===== src/rtl/reset_seq_pkg.sv =====
// Shared types and default parameters for the far-domain reset sequencer.
// Optional timeout support is selected by RESET_SEQ_TIMEOUT_EN in reset_sequencer.
package reset_seq_pkg;

  typedef enum logic [2:0] {
    IDLE,
    ASSERT,
    WAIT_LOW,
    WAIT_HIGH,
    SETTLE
  } state_e;

  localparam int unsigned ASSERT_CYCLES_DEF  = 16;
  localparam int unsigned RELEASE_CYCLES_DEF = 4;
  localparam int unsigned SYNC_STAGES_DEF    = 2;
  localparam int unsigned TIMEOUT_CYCLES_DEF = 1024;

  // Sizes the shared counter so no phase can wrap it.
  function automatic int unsigned max3(input int unsigned a, input int unsigned b,
                                       input int unsigned c);
    int unsigned m;
    m = (a > b) ? a : b;
    return (m > c) ? m : c;
  endfunction

endpackage


===== src/rtl/bit_sync.sv =====
// Single-bit synchronizer: STAGES-deep flop chain, asynchronously cleared to 0.
module bit_sync
  import reset_seq_pkg::*;
#(
  parameter int unsigned STAGES = SYNC_STAGES_DEF
) (
  input  logic clk,
  input  logic rst_n,
  input  logic d,
  output logic q
);

  logic [STAGES-1:0] chain;

  always_ff @(posedge clk or negedge rst_n) begin
    if (!rst_n) chain <= '0;
    else        chain <= {chain[STAGES-2:0], d};
  end

  assign q = chain[STAGES-1];

endmodule


===== src/rtl/reset_sequencer.sv =====
// Stretched, handshaked active-low reset generator for a far clock domain.
// Define RESET_SEQ_TIMEOUT_EN to bound the wait states and enable timeout_err.
module reset_sequencer
  import reset_seq_pkg::*;
#(
  parameter int unsigned ASSERT_CYCLES  = ASSERT_CYCLES_DEF,
  parameter int unsigned RELEASE_CYCLES = RELEASE_CYCLES_DEF,
  parameter int unsigned SYNC_STAGES    = SYNC_STAGES_DEF,
  parameter int unsigned TIMEOUT_CYCLES = TIMEOUT_CYCLES_DEF
) (
  input  logic clk,
  input  logic arstn,
  input  logic rst_req,
  input  logic far_srstn,
  output logic rst_out_n,
  output logic busy,
  output logic done,
  output logic timeout_err
);

  localparam int unsigned CNT_W =
    $clog2(max3(ASSERT_CYCLES, RELEASE_CYCLES, TIMEOUT_CYCLES) + 1);
  localparam logic [CNT_W-1:0] ASSERT_LAST  = CNT_W'(ASSERT_CYCLES - 1);
  localparam logic [CNT_W-1:0] RELEASE_LAST = CNT_W'(RELEASE_CYCLES - 1);

  state_e           state;
  logic [CNT_W-1:0] cnt;
  logic             pend;
  logic             far_n;
  logic             expired_c;

  bit_sync #(.STAGES(SYNC_STAGES)) u_far_sync (
    .clk   (clk),
    .rst_n (arstn),
    .d     (far_srstn),
    .q     (far_n)
  );

`ifdef RESET_SEQ_TIMEOUT_EN
  localparam logic [CNT_W-1:0] TIMEOUT_LAST = CNT_W'(TIMEOUT_CYCLES - 1);
  localparam logic [CNT_W-1:0] WAIT_STEP    = CNT_W'(1);
  assign expired_c = (cnt == TIMEOUT_LAST);
`else
  // Without a timeout the wait counter is frozen so it cannot wrap.
  localparam logic [CNT_W-1:0] WAIT_STEP    = CNT_W'(0);
  assign expired_c = 1'b0;
`endif

  always_ff @(posedge clk or negedge arstn) begin
    if (!arstn) begin
      state       <= ASSERT;
      cnt         <= '0;
      rst_out_n   <= 1'b0;
      busy        <= 1'b1;
      done        <= 1'b0;
      timeout_err <= 1'b0;
      pend        <= 1'b0;
    end else begin
      done <= 1'b0;
      // Requests arriving mid-sequence (including the final SETTLE cycle) are queued.
      if (rst_req && (state != IDLE)) pend <= 1'b1;

      case (state)
        IDLE: begin
          if (rst_req || pend) begin
            state     <= ASSERT;
            cnt       <= '0;
            pend      <= 1'b0;
            rst_out_n <= 1'b0;
            busy      <= 1'b1;
          end
        end
        ASSERT: begin
          if (cnt == ASSERT_LAST) begin
            state <= WAIT_LOW;
            cnt   <= '0;
          end else begin
            cnt <= cnt + CNT_W'(1);
          end
        end
        WAIT_LOW: begin
          if (!far_n || expired_c) begin
            state     <= WAIT_HIGH;
            rst_out_n <= 1'b1;
            cnt       <= '0;
            if (far_n) timeout_err <= 1'b1;
          end else begin
            cnt <= cnt + WAIT_STEP;
          end
        end
        WAIT_HIGH: begin
          if (far_n || expired_c) begin
            state <= SETTLE;
            cnt   <= '0;
            if (!far_n) timeout_err <= 1'b1;
          end else begin
            cnt <= cnt + WAIT_STEP;
          end
        end
        SETTLE: begin
          if (cnt == RELEASE_LAST) begin
            state <= IDLE;
            cnt   <= '0;
            done  <= 1'b1;
            busy  <= 1'b0;
          end else begin
            cnt <= cnt + CNT_W'(1);
          end
        end
        default: begin
          state <= IDLE;
          busy  <= 1'b0;
        end
      endcase
    end
  end

endmodule


===== config.mk =====
export PLATFORM = asap7
export DESIGN_NAME = reset_sequencer
export DESIGN_NICKNAME = d
export VERILOG_FILES = /design/src/rtl/reset_seq_pkg.sv /design/src/rtl/bit_sync.sv /design/src/rtl/reset_sequencer.sv
export SDC_FILE = /design/constraint.sdc
export NUM_CORES = 1
export LEC_CHECK = 0
export ABC_CLOCK_PERIOD_IN_PS = 975
export BUFFER_PORTS_ARGS = -buffer_cell BUFx4_ASAP7_75t_R
export CAP_MARGIN = 20
export CORE_AREA = 1 1 7.6 7.8
export CORNER = WC
export CTS_CLUSTER_SIZE = 16
export DETAILED_ROUTE_END_ITERATION = 7
export DIE_AREA = 0 0 8.6 8.8
export PLACE_DENSITY = 0.7
export SLEW_MARGIN = 25
export SYNTH_ARGS = -nofsm -noshare
export SYNTH_HDL_FRONTEND = slang
export SYNTH_HIERARCHICAL = 1
export SYNTH_MINIMUM_KEEP_SIZE = 0
export SYNTH_SLANG_ARGS = --single-unit

===== constraint.sdc =====
# times in ps, capacitances in fF
create_clock -name clk -period 975 [get_ports clk]
set_input_delay 195 -clock clk [delete_from_list [all_inputs] [get_ports clk]]
set_output_delay 195 -clock clk [all_outputs]
set_load 1 [all_outputs]

* Yosys cells after proc, flatten, opt, wreduce, memory -nomap -nowiden
Index checks and enable logic that the tools add are counted.
** Word-level totals
- Output and inout port bits :: 4
- Flip-flop bits (word level) :: 20
- Logic and storage cells :: 54
** Operators by class
- Reductions and logical operators :: 11
- Muxes and demuxes :: 23
- Equal/unequal tests :: 11
- Bitwise operators :: 1
- Add/sub/neg operators :: 1
** Operators by type and width (number)
- $mux W11 :: 5
- $pmux W11 S5 :: 1
- $mux W3 :: 5
- $pmux W3 S5 :: 1
- $add A11 B1 Y11 const B :: 1
- $eq A11 B2 Y1 const B :: 1
- $eq A11 B4 Y1 const B :: 1
- $mux W1 :: 9
- $ne A2 B2 Y1 const B :: 4
- $eq A3 B2 Y1 const B :: 2
- $reduce_and A3 Y1 :: 2
- $reduce_and A5 Y1 :: 1
- $reduce_bool A5 Y1 :: 1
- $reduce_and A4 Y1 :: 1
- $eq A3 B1 Y1 const B :: 1
- $eq A3 B3 Y1 const B :: 1
- $logic_not A3 Y1 :: 1
- $pmux W1 S3 :: 1
- $reduce_bool A3 Y1 :: 1
- $reduce_or A3 Y1 :: 1
- $ne A2 B1 Y1 const B :: 1
- $pmux W1 S2 :: 1
- $reduce_bool A2 Y1 :: 1
- $logic_and A1 B1 Y1 :: 1
- other kinds (2) :: 2

* Logic depth before layout (Yosys ltp)
Gate-level depths: netlist of run 1.
- Word-level depth :: 5
- Gate-level depth with buffers :: 7

* Hierarchy
The synthesis of run 1 kept the hierarchy.
** Modules (own cells, without submodules)
- reset_sequencer :: times used 1, cells each 136, area each 17.831 um2, seq. area each 6.823 um2
- bit_sync :: times used 1, cells each 5, area each 0.948 um2, seq. area each 0.758 um2

* Worst setup path before layout of run 1
No wires, ideal clock.
- Path kind :: register -> register
- Start point :: register cnt[2]
- End point :: register cnt[10]
- Data arrival time :: 401.7 ps
- Data required time :: 940.6 ps
- Setup time :: 34.4 ps
- Path buffers :: 1
- Clock period less this slack :: 436.1 ps
- Cell stages (with the launch flop) :: 7
- Setup slack :: 538.9 ps
- Cells stage by stage :: DFFASRHQNx1 -> OR5x1 -> BUFx6f -> OR4x1 -> OR4x1 -> AOI22x1 -> AO21x2
** Between the ends
- Cells in the longest elaborated chain, start to end :: 3
- Elaborated cells on any way between the ends :: 6
** Ends and longest elaborated chain
- start, declared :: line reset_sequencer.sv:27 : logic [CNT_W-1:0] cnt;
- start signal, assigned :: line reset_sequencer.sv:78 : cnt <= cnt + CNT_W'(1);
- start signal, assigned :: line reset_sequencer.sv:88 : cnt <= cnt + WAIT_STEP;
- start signal, assigned :: line reset_sequencer.sv:97 : cnt <= cnt + WAIT_STEP;
- $add A11 B1 Y11, or another cell as far along :: line reset_sequencer.sv:78, reset_sequencer.sv:107
- $mux W11, on equally long branches :: line reset_sequencer.sv:101, reset_sequencer.sv:74
- $pmux W11 S5 (*) :: line reset_sequencer.sv:63 : case (state)
Every way passes the cells marked *; elsewhere a longest branch is shown, timed or not.
A chain may end at the register's enable or synchronous reset.

* Worst setup path in the final report of run 1
- Start point :: register cnt[0]
- End point :: register cnt[10]
Same word-level chain as after synthesis.

==> results of run 1 <==
==> cells in the final DEF, fill, tap and decap left out <==
master	count
AND2x2	4
AND3x1	7
AND4x1	2
AO21x1	13
AO21x2	2
AO22x1	2
AO31x2	1
AO32x1	3
AOI21x1	2
AOI22x1	7
BUFx2	3
BUFx4	6
DFFASRHQNx1	20
INVx1	18
INVx3	3
NAND2x1	15
NAND3x1	1
NOR2x1	3
NOR3x1	1
OA211x2	1
OA21x2	1
OA31x2	1
OAI21x1	4
OAI22x1	1
OR2x2	4
OR3x1	6
OR4x1	5
OR5x1	1
TIEHIx1	20
TIELOx1	1
XOR2x2	1
==> layout make-up <==
type | instances | area share (%)
sequential | 20 | 36.19
tap | 48 | 6.681
tie | 21 | 4.384
inverter | 20 | 4.454
timing repair buffer | 6 | 2.923
multi-input combinational | 88 | 43.98
clock inverter | 1 | 0.3479
clock buffer | 3 | 1.044
==> synth_stat cells, drive strengths merged <==
cell type / n / area share [%]
AND2: 4 / 1.9
AND3: 7 / 3.3
AND4: 2 / 1.1
AO21: 15 / 7.1
AO22: 2 / 1.4
AO31: 1 / 1.2
AO32: 3 / 1.9
AOI21: 2 / 1.2
AOI22: 7 / 5.4
BUF: 10 / 4.9
DFFASRHQN: 20 / 40
INV: 20 / 5.0
NAND2: 15 / 7.0
NAND3: 1 / 0.85
NOR2: 3 / 1.4
NOR3: 1 / 0.85
OA21: 1 / 0.54
OA211: 1 / 0.62
OA31: 1 / 1.2
OAI21: 4 / 2.5
OAI22: 1 / 0.78
OR2: 4 / 1.9
OR3: 6 / 2.8
OR4: 5 / 2.7
OR5: 1 / 0.62
TIEHI: 2 / 0.47
TIELO: 1 / 0.23
XOR2: 1 / 0.85
==> logic make-up after synthesis <==
family / synth area share, %
AND/OR/NAND/NOR: 24.30
XOR/XNOR: 0.8540
AO/OA/AOI/OAI: 23.91
buffers and inverters: 9.860
flip-flops: 40.37
other: 0.6988
==> where the power goes <==
group / total, mW / switching, mW / internal (mW)
Sequential: 0.0133 / 0.0000696 / 0.0132
Combinational: 0.00152 / 0.00102 / 0.000330
Clock: 0.00912 / 0.00626 / 0.00286
Total: 0.0240 / 0.00735 / 0.0164
==> flip-flops by register name (all words and copies together), names as in the netlist <==
name / flops
done: 1
cnt: 11
busy: 1
pend: 1
u_far_sync/chain: 2
rst_out_n: 1
state: 3
==> per-layer routing <==
| layer | routed length [µm] | GRT usage (%) |
|---|---|---|
| M5 | 5 | 1.322 |
| M7 | 0 | 0 |
| M6 | 0 | 0 |
| M3 | 159 | 11.14 |
| M2 | 117 | 11.71 |
| M4 | 23 | 1.448 |
==> worst max-delay path, stage by stage (launching register included) <==
cell and delay [ps]:
DFFASRHQNx1 134, OR5x1 119, OR4x1 78, OR4x1 65, AOI22x1 22, AO21x2 33
==> through the flow <==
stage          hold WS [ps]  cells  worst slack [ps]  power [mW]
2_1_floorplan         74.25    159             538.9     0.01467
3_3_place_gp          74.94    203             508.9     0.01528
3_5_place_dp          74.86    203             507.9     0.01529
4_1_cts               73.09    207             498.6     0.02430
5_1_grt               73.82    207             486.9     0.02469
6_report              73.07    207             496.7     0.02396
==> worst paths after layout <==
kind,start,end,slack (ps)
hold reg to reg,u_far_sync/chain[0]$_DFF_PN0_,u_far_sync/chain[1]$_DFF_PN0_,73
max in group asynchronous,arstn,busy$_DFFE_PN1P_,797
setup reg to reg,cnt[0]$_DFFE_PN0P_,cnt[10]$_DFFE_PN0P_,497
hold / removal,u_far_sync/chain[0]$_DFF_PN0_,u_far_sync/chain[1]$_DFF_PN0_,73
setup / recovery,cnt[0]$_DFFE_PN0P_,cnt[10]$_DFFE_PN0P_,497
min in group asynchronous,arstn,cnt[4]$_DFFE_PN0P_,124
==> impl_metrics.csv, run 1 <==
group,metric,value,unit
routing,drt-pass1-iter-count,3,
cts,postCtsSetupBuffers,0,
yosys,yosysUniqueCellTypes,32,
worst_hold_path,min_path_cells,1,
cts,cts.repair.resized,0,
grt,grtUsageTotal,5.310,%
cells_and_area,nets,164,
pwr,irDropWorstVdd,0.3452,mV
cells_and_area,drive_gt1_share,16.98,%
grt,overflow,0,
cts,cts_root_buffer,"BUFx2",
sta,fmax,2.091,GHz
cells_and_area,fillers,214,
yosys,syn_inst,141,
floorplan,die_w,8.600,µm
place,place.gp.congestion,0.4853,
routing,vias,1311,
yosys,avgSynthCellArea,0.1332,µm²
cells_and_area,syn2layout_area_growth,11.57,%
cts,clk_latency,70,ps
routing,vias_per_cell,6.333,
cts,clockBufferDepth,2,
worst_setup_path,cp-start-kind,"register",
worst_setup_path,worstSetupPathType,"register to register",
sta,worst_pin_slew,165.5,ps
routing,drc,0,
status,status,"finished, final reports clean",
cells_and_area,final_util,49.48,%
cts,cts.clk_slew.worst_paths,58,ps
worst_setup_path,arrival,524,ps
cts,numCtsBuffers,3,
grt,grt_pass1_wl,527,µm
cells_and_area,multi_input_area,9.215,µm²
routing,routed_wirelength,305,µm
cts,hold_buffers,0,
sta,finalCritPeriodShare,49.06,%
floorplan,placementRows,24,
grt,grt_pass1_vias,1199,
worst_setup_path,r2r_cells,5,
sta,tns,0,ps
flow_run,cap_viol_max_count,0,
sta,slew_headroom,48.28,%
yosys,syn_area,18.78,µm²
cts,cts_tree,"built",
floorplan,num_io_pins,8,
floorplan,coreArea,42.34,µm²
grt,grt_max_degree,21,
floorplan,start_util,44.35,%
sta,setup_viol,0,
cells_and_area,diodes,0,
place,numPortBuffers,6,
floorplan,die-area,75.68,µm²
yosys,ys_ff_latch,20,
routing,drtIter0Drc,24,
yosys,yosysSeqAreaShare,40.37,%
routing,antenna_left,0,
worst_hold_path,hp-class,"register to register",
sta,hold_viol,0,
cts,cts_max_level,1,
pwr,powerDensity,1144,nW/µm²
sta,finalMaxSlewViolations,0,
worst_setup_path,crit_path_max_fanout,8,
worst_setup_path,critPathCaptureType,"register",
floorplan,die_y,8.800,µm
pwr,p_leak,225.1,nW
sta,skew,6.673,ps
sta,rsz0062_at_grt,"no",
sta,finalCriticalPeriod,478.3,ps
cells_and_area,seq_area,7.582,µm²
place,dp_hpwl,225.9,µm
worst_setup_path,cp.required,1021,ps
cts,cts.sinks,20,
yosys,synth_warnings,33,
place,dpl_cell_area,20.66,µm²
cells_and_area,design_area,20.95,µm²
routing,wire_per_inst,1.473,µm
No activity file was read; power rests on OpenSTA's default activity.
==> inputs of run 2 (changes only) <==
--- a/config.mk
+++ b/config.mk
@@ -5,7 +5,7 @@
 export SDC_FILE = /design/constraint.sdc
 export NUM_CORES = 1
 export LEC_CHECK = 0
-export ABC_CLOCK_PERIOD_IN_PS = 975
+export ABC_CLOCK_PERIOD_IN_PS = 420
 export BUFFER_PORTS_ARGS = -buffer_cell BUFx4_ASAP7_75t_R
 export CAP_MARGIN = 20
 export CORE_AREA = 1 1 7.6 7.8
@@ -13,7 +13,7 @@
 export CTS_CLUSTER_SIZE = 16
 export DETAILED_ROUTE_END_ITERATION = 7
 export DIE_AREA = 0 0 8.6 8.8
-export PLACE_DENSITY = 0.7
+export PLACE_DENSITY = 0.72
 export SLEW_MARGIN = 25
 export SYNTH_ARGS = -nofsm -noshare
 export SYNTH_HDL_FRONTEND = slang
==> constraint.sdc (replaced) <==
# times in ps, capacitances in fF
create_clock -name clk -period 420 [get_ports clk]
set_input_delay 84 -clock clk [delete_from_list [all_inputs] [get_ports clk]]
set_output_delay 84 -clock clk [all_outputs]
set_load 1 [all_outputs]
==> run 2 against run 1 <==
  * Worst setup slack worse by 490 ps
  * Cell area up 6.4%
  * Critical path type unchanged
  * Clock skew about the same
  * Combinational power up 120%
  * Sequential power up 130%
  * Register-to-register slack worse by 490 ps
  * Highest routed layer unchanged
  * Core utilization up 3.2 points
  * Critical path depth unchanged
  * Via count up 3.0%
==> impl_metrics.csv, run 2 (synthesis gave the netlist of run 1 again) <==
group,metric,value,unit
cells_and_area,top_register,"cnt",
cells_and_area,reg.largest.list,"cnt: 11 flops, state: 3 flops, u_far_sync/chain: 2 flops",
sta,hold_viol,0,
place,dp_hpwl,255.8,µm
cts,cts_tree,"built",
place,dpl_cell_area,21.90,µm²
routing,drt-pass1-iter-count,2,
cts,cts.sinks,20,
sta,rsz0062_at_grt,"yes",
cells_and_area,design_area,22.29,µm²
floorplan,start_util,44.35,%
pwr,power.switching,0.01520,mW
cts,clockBufferDepth,2,
pwr,p_clk_share,35.0,%
routing,drc,0,
floorplan,placementRows,24,
grt,grt_pass1_wl,558,µm
floorplan,num_io_pins,8,
status,status,"finished, final reports clean",
cts,numCtsBuffers,3,
cts,cts.clk_slew.worst_paths,51,ps
cts,cts_root_buffer,"BUFx2",
routing,wl_m4,30,µm
cells_and_area,fillers,240,
sta,slew_headroom,69.02,%
pwr,p_int,0.03722,mW
worst_setup_path,worstSetupPathType,"register to register",
sta,finalCriticalPeriod,415.0,ps
floorplan,die_w,8.600,µm
cells_and_area,drive_gt1_share,25.00,%
worst_setup_path,cp-start-kind,"register",
floorplan,coreArea,42.34,µm²
sta,finalCritPeriodShare,98.82,%
floorplan,die-area,75.68,µm²
worst_hold_path,hp-class,"input pin to async pin",
sta,holdWs,16.70,ps
worst_setup_path,critPathCaptureType,"register",
cells_and_area,multi_input_area,9.215,µm²
sta,worst_pin_slew,99.13,ps
routing,wl_m3,170,µm
sta,setup_viol,0,
routing,vias,1350,
floorplan,die_y,8.800,µm
pwr,comb_power_share,6.4,%
routing,drtIter0Drc,13,
routing,routed_wirelength,333,µm
routing,wl_m2,125,µm
worst_setup_path,cp.required,463,ps
pwr,powerDensity,2363,nW/µm²
worst_setup_path,r2r_slack,5,ps
flow_run,cap_viol_max_count,0,
sta,skew,6.638,ps
routing,wire_per_inst,1.487,µm
grt,grtUsageTotal,5.789,%
cts,clk_latency,68,ps
cells_and_area,syn2layout_area_growth,18.71,%
grt,grt_max_degree,21,
cells_and_area,nets,182,
grt,grt_pass1_vias,1270,
cts,cts_max_level,1,
cells_and_area,stdcell_count,224,
place,numPortBuffers,6,
sta,finalMaxSlewViolations,0,
worst_setup_path,rr_startpoint,"cnt[0]$_DFFE_PN0P_",
place,dp.cells,219,
cts,hold_buffers,0,
cells_and_area,seq_area,7.582,µm²
cells_and_area,final_util,52.65,%
cells_and_area,final_cell_mix,"DFFASRHQNx1 (20), TIEHIx1 (20), INVx1 (18), BUFx2 (18), NAND2x1 (15)",
place,place.gp.congestion,0.4844,
worst_setup_path,r2r_cells,5,
pwr,p_total,0.05268,mW
grt,overflow,0,
worst_setup_path,crit_path_max_fanout,4,
routing,antenna_left,0,
sta,fmax,2.409,GHz
routing,vias_per_cell,6.027,
worst_setup_path,arrival,458,ps
worst_setup_path,r2r_end,"cnt[10]$_DFFE_PN0P_",
pwr,power.share.sequential,58.6,%
cells_and_area,largest_reg_flops,11,
pwr,irDropWorstVdd,0.5961,mV
cells_and_area,diodes,0,
pwr,p_sw_share,28.85,%
pwr,p_leak,263.3,nW
[run 2: cell count changes in the layout (fill, tap and decap cells not counted)]
cell / delta
INVx3: -1
BUFx3: +2
BUFx2: +15
BUFx6f: +1
[run 2: stage by stage]
step / setup TNS [ps] / worst slack [ps]
final: 0 / 4.952
after global routing: -3.644 / -3.644
after CTS: 0 / 1.947
after detailed placement: 0 / 4.330
after global placement: 0 / 13.47
after floorplan: -12.51 / -8.089
[run 2: final cells by class]
type / count / area share, %
Sequential cell: 20 / 34.01
Tie cell: 21 / 4.120
Timing Repair Buffer: 24 / 9.091
Multi-Input combinational cell: 88 / 41.33
Tap cell: 48 / 6.279
Inverter: 20 / 4.186
Clock buffer: 3 / 0.9810
[run 2: critical path: stages, from the launching register on]
cell	delay, ps
DFFASRHQNx1	113
OR5x1	92
OR4x1	68
OR4x1	65
AOI22x1	24
AO21x2	30
[run 2: worst max path at each step]
stage,cells past startpoint,end,slack [ps],startpoint
floorplan,6,cnt[10]$_DFFE_PN0P_,-8,cnt[0]$_DFFE_PN0P_
global placement,5,cnt[10]$_DFFE_PN0P_,13,cnt[1]$_DFFE_PN0P_
detailed placement,5,cnt[10]$_DFFE_PN0P_,4,cnt[1]$_DFFE_PN0P_
CTS,5,cnt[10]$_DFFE_PN0P_,2,cnt[0]$_DFFE_PN0P_
global route,5,cnt[10]$_DFFE_PN0P_,-4,cnt[0]$_DFFE_PN0P_
finish,5,cnt[10]$_DFFE_PN0P_,5,cnt[0]$_DFFE_PN0P_
[run 2: power by group through the flow]
stage	logic, mW	registers, mW	clock network [mW]
floorplan	0.00184	0.0319	0
global placement	0.00331	0.0319	0
detailed placement	0.00332	0.0319	0
CTS	0.00333	0.0309	0.0192
global route	0.00362	0.0309	0.0204
finish	0.00339	0.0309	0.0184
[run 2: metal layers]
| metal | global-route usage (%) | vias up | part of all wire (%) |
|---|---|---|---|
| M2 | 12.63 | 745 | 38 |
| M4 | 1.340 | 7 | 9.0 |
| M5 | 2.011 | 0 | 1.8 |
| M3 | 12.03 | 70 | 51 |
| M7 | 0 | - | 0 |
| M1 | - | 528 | - |
| M6 | 0 | 0 | 0 |
[run 2: repair_timing]
| action | in CTS | in global routing |
|---|---|---|
| pin swaps | 1 | 1 |
| setup endpoints to repair | 1 | 3 |
| resized for setup | 0 | 1 |
| hold endpoints to repair | 0 | 0 |
| setup buffers | 1 | 1 |
==> inputs of run 3 (changes only) <==
--- a/config.mk
+++ b/config.mk
@@ -5,7 +5,7 @@
 export SDC_FILE = /design/constraint.sdc
 export NUM_CORES = 1
 export LEC_CHECK = 0
-export ABC_CLOCK_PERIOD_IN_PS = 420
+export ABC_CLOCK_PERIOD_IN_PS = 390
 export BUFFER_PORTS_ARGS = -buffer_cell BUFx4_ASAP7_75t_R
 export CAP_MARGIN = 20
 export CORE_AREA = 1 1 7.6 7.8
@@ -13,7 +13,7 @@
 export CTS_CLUSTER_SIZE = 16
 export DETAILED_ROUTE_END_ITERATION = 7
 export DIE_AREA = 0 0 8.6 8.8
-export PLACE_DENSITY = 0.72
+export PLACE_DENSITY = 0.7
 export SLEW_MARGIN = 25
 export SYNTH_ARGS = -nofsm -noshare
 export SYNTH_HDL_FRONTEND = slang
==> constraint.sdc (replaced) <==
# times in ps, capacitances in fF
create_clock -name clk -period 390 [get_ports clk]
set_input_delay 78 -clock clk [delete_from_list [all_inputs] [get_ports clk]]
set_output_delay 78 -clock clk [all_outputs]
set_load 1 [all_outputs]
==> run 3 against run 2 <==
  * The run now ends with setup timing unresolved
  * Die area did not move
  * Core utilization increased by 3.6 points
  * Clock power is 50% higher
  * Largest power group unchanged
==> impl_metrics.csv, run 3 (synthesis gave the netlist of run 1 again) <==
group,metric,value,unit
status,status,"finished with violations",
status,violations,"setup timing",
pwr,p_total,0.06451,mW
worst_setup_path,r2r_slack,-7,ps
pwr,irDropWorstVdd,0.9795,mV
sta,fmax,2.521,GHz
cts,clockBufferDepth,2,
routing,drt-pass1-iter-count,3,
cells_and_area,final_cell_mix,"BUFx2 (28), DFFASRHQNx1 (20), TIEHIx1 (20), INVx1 (16), NAND2x1 (15)",
worst_hold_path,hp-class,"input pin to async pin",
cells_and_area,drive_gt1_share,32.46,%
cts,clk_latency,69,ps
floorplan,start_util,44.35,%
cts,hold_buffers,0,
floorplan,die_w,8.600,µm
sta,worst_pin_slew,98.54,ps
cts,cts.clk_slew.worst_paths,54,ps
worst_setup_path,cp.required,435,ps
worst_setup_path,rr_startpoint,"cnt[3]$_DFFE_PN0P_",
worst_setup_path,cp_slowest_cell,"DFFASRHQNx1",
sta,holdWs,8.944,ps
pwr,powerDensity,2708,nW/µm²
sta,fin_ws,-6.699,ps
cells_and_area,largest_reg_flops,11,
sta,slew_headroom,69.21,%
sta,tns,-8.579,ps
worst_setup_path,critPathCaptureType,"register",
sta,rsz0062_at_grt,"yes",
worst_setup_path,arrival,441,ps
place,dpl_cell_area,22.70,µm²
routing,antenna_left,0,
cells_and_area,design_area,23.82,µm²
sta,skew,6.103,ps
floorplan,die-area,75.68,µm²
flow_run,cap_viol_max_count,0,
cells_and_area,syn2layout_area_growth,26.86,%
cts,numCtsBuffers,3,
grt,grtUsageTotal,5.980,%
floorplan,coreArea,42.34,µm²
worst_setup_path,r2r_end,"cnt[10]$_DFFE_PN0P_",
place,dp_hpwl,254,µm
worst_setup_path,crit_path_max_fanout,4,
floorplan,die_y,8.800,µm
pwr,p_leak,310.1,nW
grt,overflow,0,
cells_and_area,top_register,"cnt",
routing,drc,0,
place,post-place-ws,-13.87,ps
floorplan,placementRows,24,
routing,routed_wirelength,337,µm
place,numPortBuffers,6,
grt,grt_max_degree,21,
routing,vias_per_cell,5.812,
cells_and_area,final_common_cell,"BUFx2",
cells_and_area,nets,196,
worst_setup_path,endpoint,"cnt[10]$_DFFE_PN0P_",
worst_setup_path,crit_start,"cnt[3]$_DFFE_PN0P_",
routing,vias,1389,
sta,finalCritPeriodShare,101.7,%
worst_setup_path,worstSetupPathType,"register to register",
worst_setup_path,cp-start-kind,"register",
grt,grt_pass1_vias,1346,
sta,finalMaxSlewViolations,0,
sta,setup_viol,2,
worst_setup_path,r2r_cells,5,
cells_and_area,diodes,0,
place,place.gp.congestion,0.4896,
cts,cts_max_level,1,
sta,finalCriticalPeriod,396.7,ps
worst_setup_path,slowest_delay,104,ps
cts,cts_tree,"built",
worst_setup_path,path_common_cell,"OR4x1",
routing,drtIter0Drc,37,
routing,wire_per_inst,1.410,µm
cts,cts.sinks,20,
grt,grt_pass1_wl,592,µm
floorplan,num_io_pins,8,
cts,cts_root_buffer,"BUFx2",
sta,hold_viol,0,
cells_and_area,reg.largest.list,"cnt: 11 flops, state: 3 flops, u_far_sync/chain: 2 flops",
worst_setup_path,crit_chain,"OR5x1 -> OR4x1 -> OR4x1 -> AOI22x1 -> AO21x2",
## run 3: cell count changes in the layout (fill, tap and decap cells not counted), sizes merged
cell and change:
BUF +15
## run 3: where the power goes
group	switching, mW	internal (mW)	leakage [nW]
Combinational	0.00258	0.000824	256
Sequential	0.000173	0.0330	47.9
Clock	0.0147	0.0129	6.13
## run 3: per-layer routing
metal | part of all wire [%] | vias to the layer above | track usage [%] | wire (µm)
M1 | - | 557 | - | -
M2 | 37 | 763 | 12.93 | 125
M3 | 54 | 61 | 13.12 | 182
M4 | 7.4 | 8 | 1.394 | 25
M5 | 1.2 | 0 | 1.264 | 4
M6 | 0 | 0 | 0 | 0
M7 | 0 | - | 0 | 0
## run 3: critical path, delay by kind of cell, from the launching register on
kind             cells  cell delay (ps)
AO/OA/AOI/OAI        2               50
flip-flops           1              104
AND/OR/NAND/NOR      3              219
## run 3: layout make-up
cell class	count	area, µm²
well taps	48	1.400
inverters	20	0.9623
flip-flops and latches	20	7.582
multi-input cells	88	9.229
tie cells	21	0.9185
repair buffers	38	3.339
fillers	222	18.52
clock buffers	4	0.3937
## run 3: how the worst min path moves through the flow
stage                                       start                             to  cells after the start
floorplan                                   arstn               busy$_DFFE_PN1P_                      0
global placement    u_far_sync/chain[0]$_DFF_PN0_  u_far_sync/chain[1]$_DFF_PN0_                      1
detailed placement  u_far_sync/chain[0]$_DFF_PN0_  u_far_sync/chain[1]$_DFF_PN0_                      1
CTS                                         arstn             cnt[9]$_DFFE_PN0P_                      1
global route                            far_srstn  u_far_sync/chain[0]$_DFF_PN0_                      1
finish                                      arstn             cnt[8]$_DFFE_PN0P_                      1
## run 3: timing repair
| item | 4_1_cts | 5_1_grt |
|---|---|---|
| pin swaps | 2 | 5 |
| endpoints found under the setup margin | 3 | 8 |
| gates cloned | 1 | 0 |
| gates resized for setup | 3 | 1 |
| setup buffers | 4 | 5 |
## run 3: per-stage QoR
step	util, %	std cells
global route	56.27	239
finish	56.27	239
global placement	53.62	226
CTS	55.51	235
floorplan	-	159
detailed placement	53.62	226
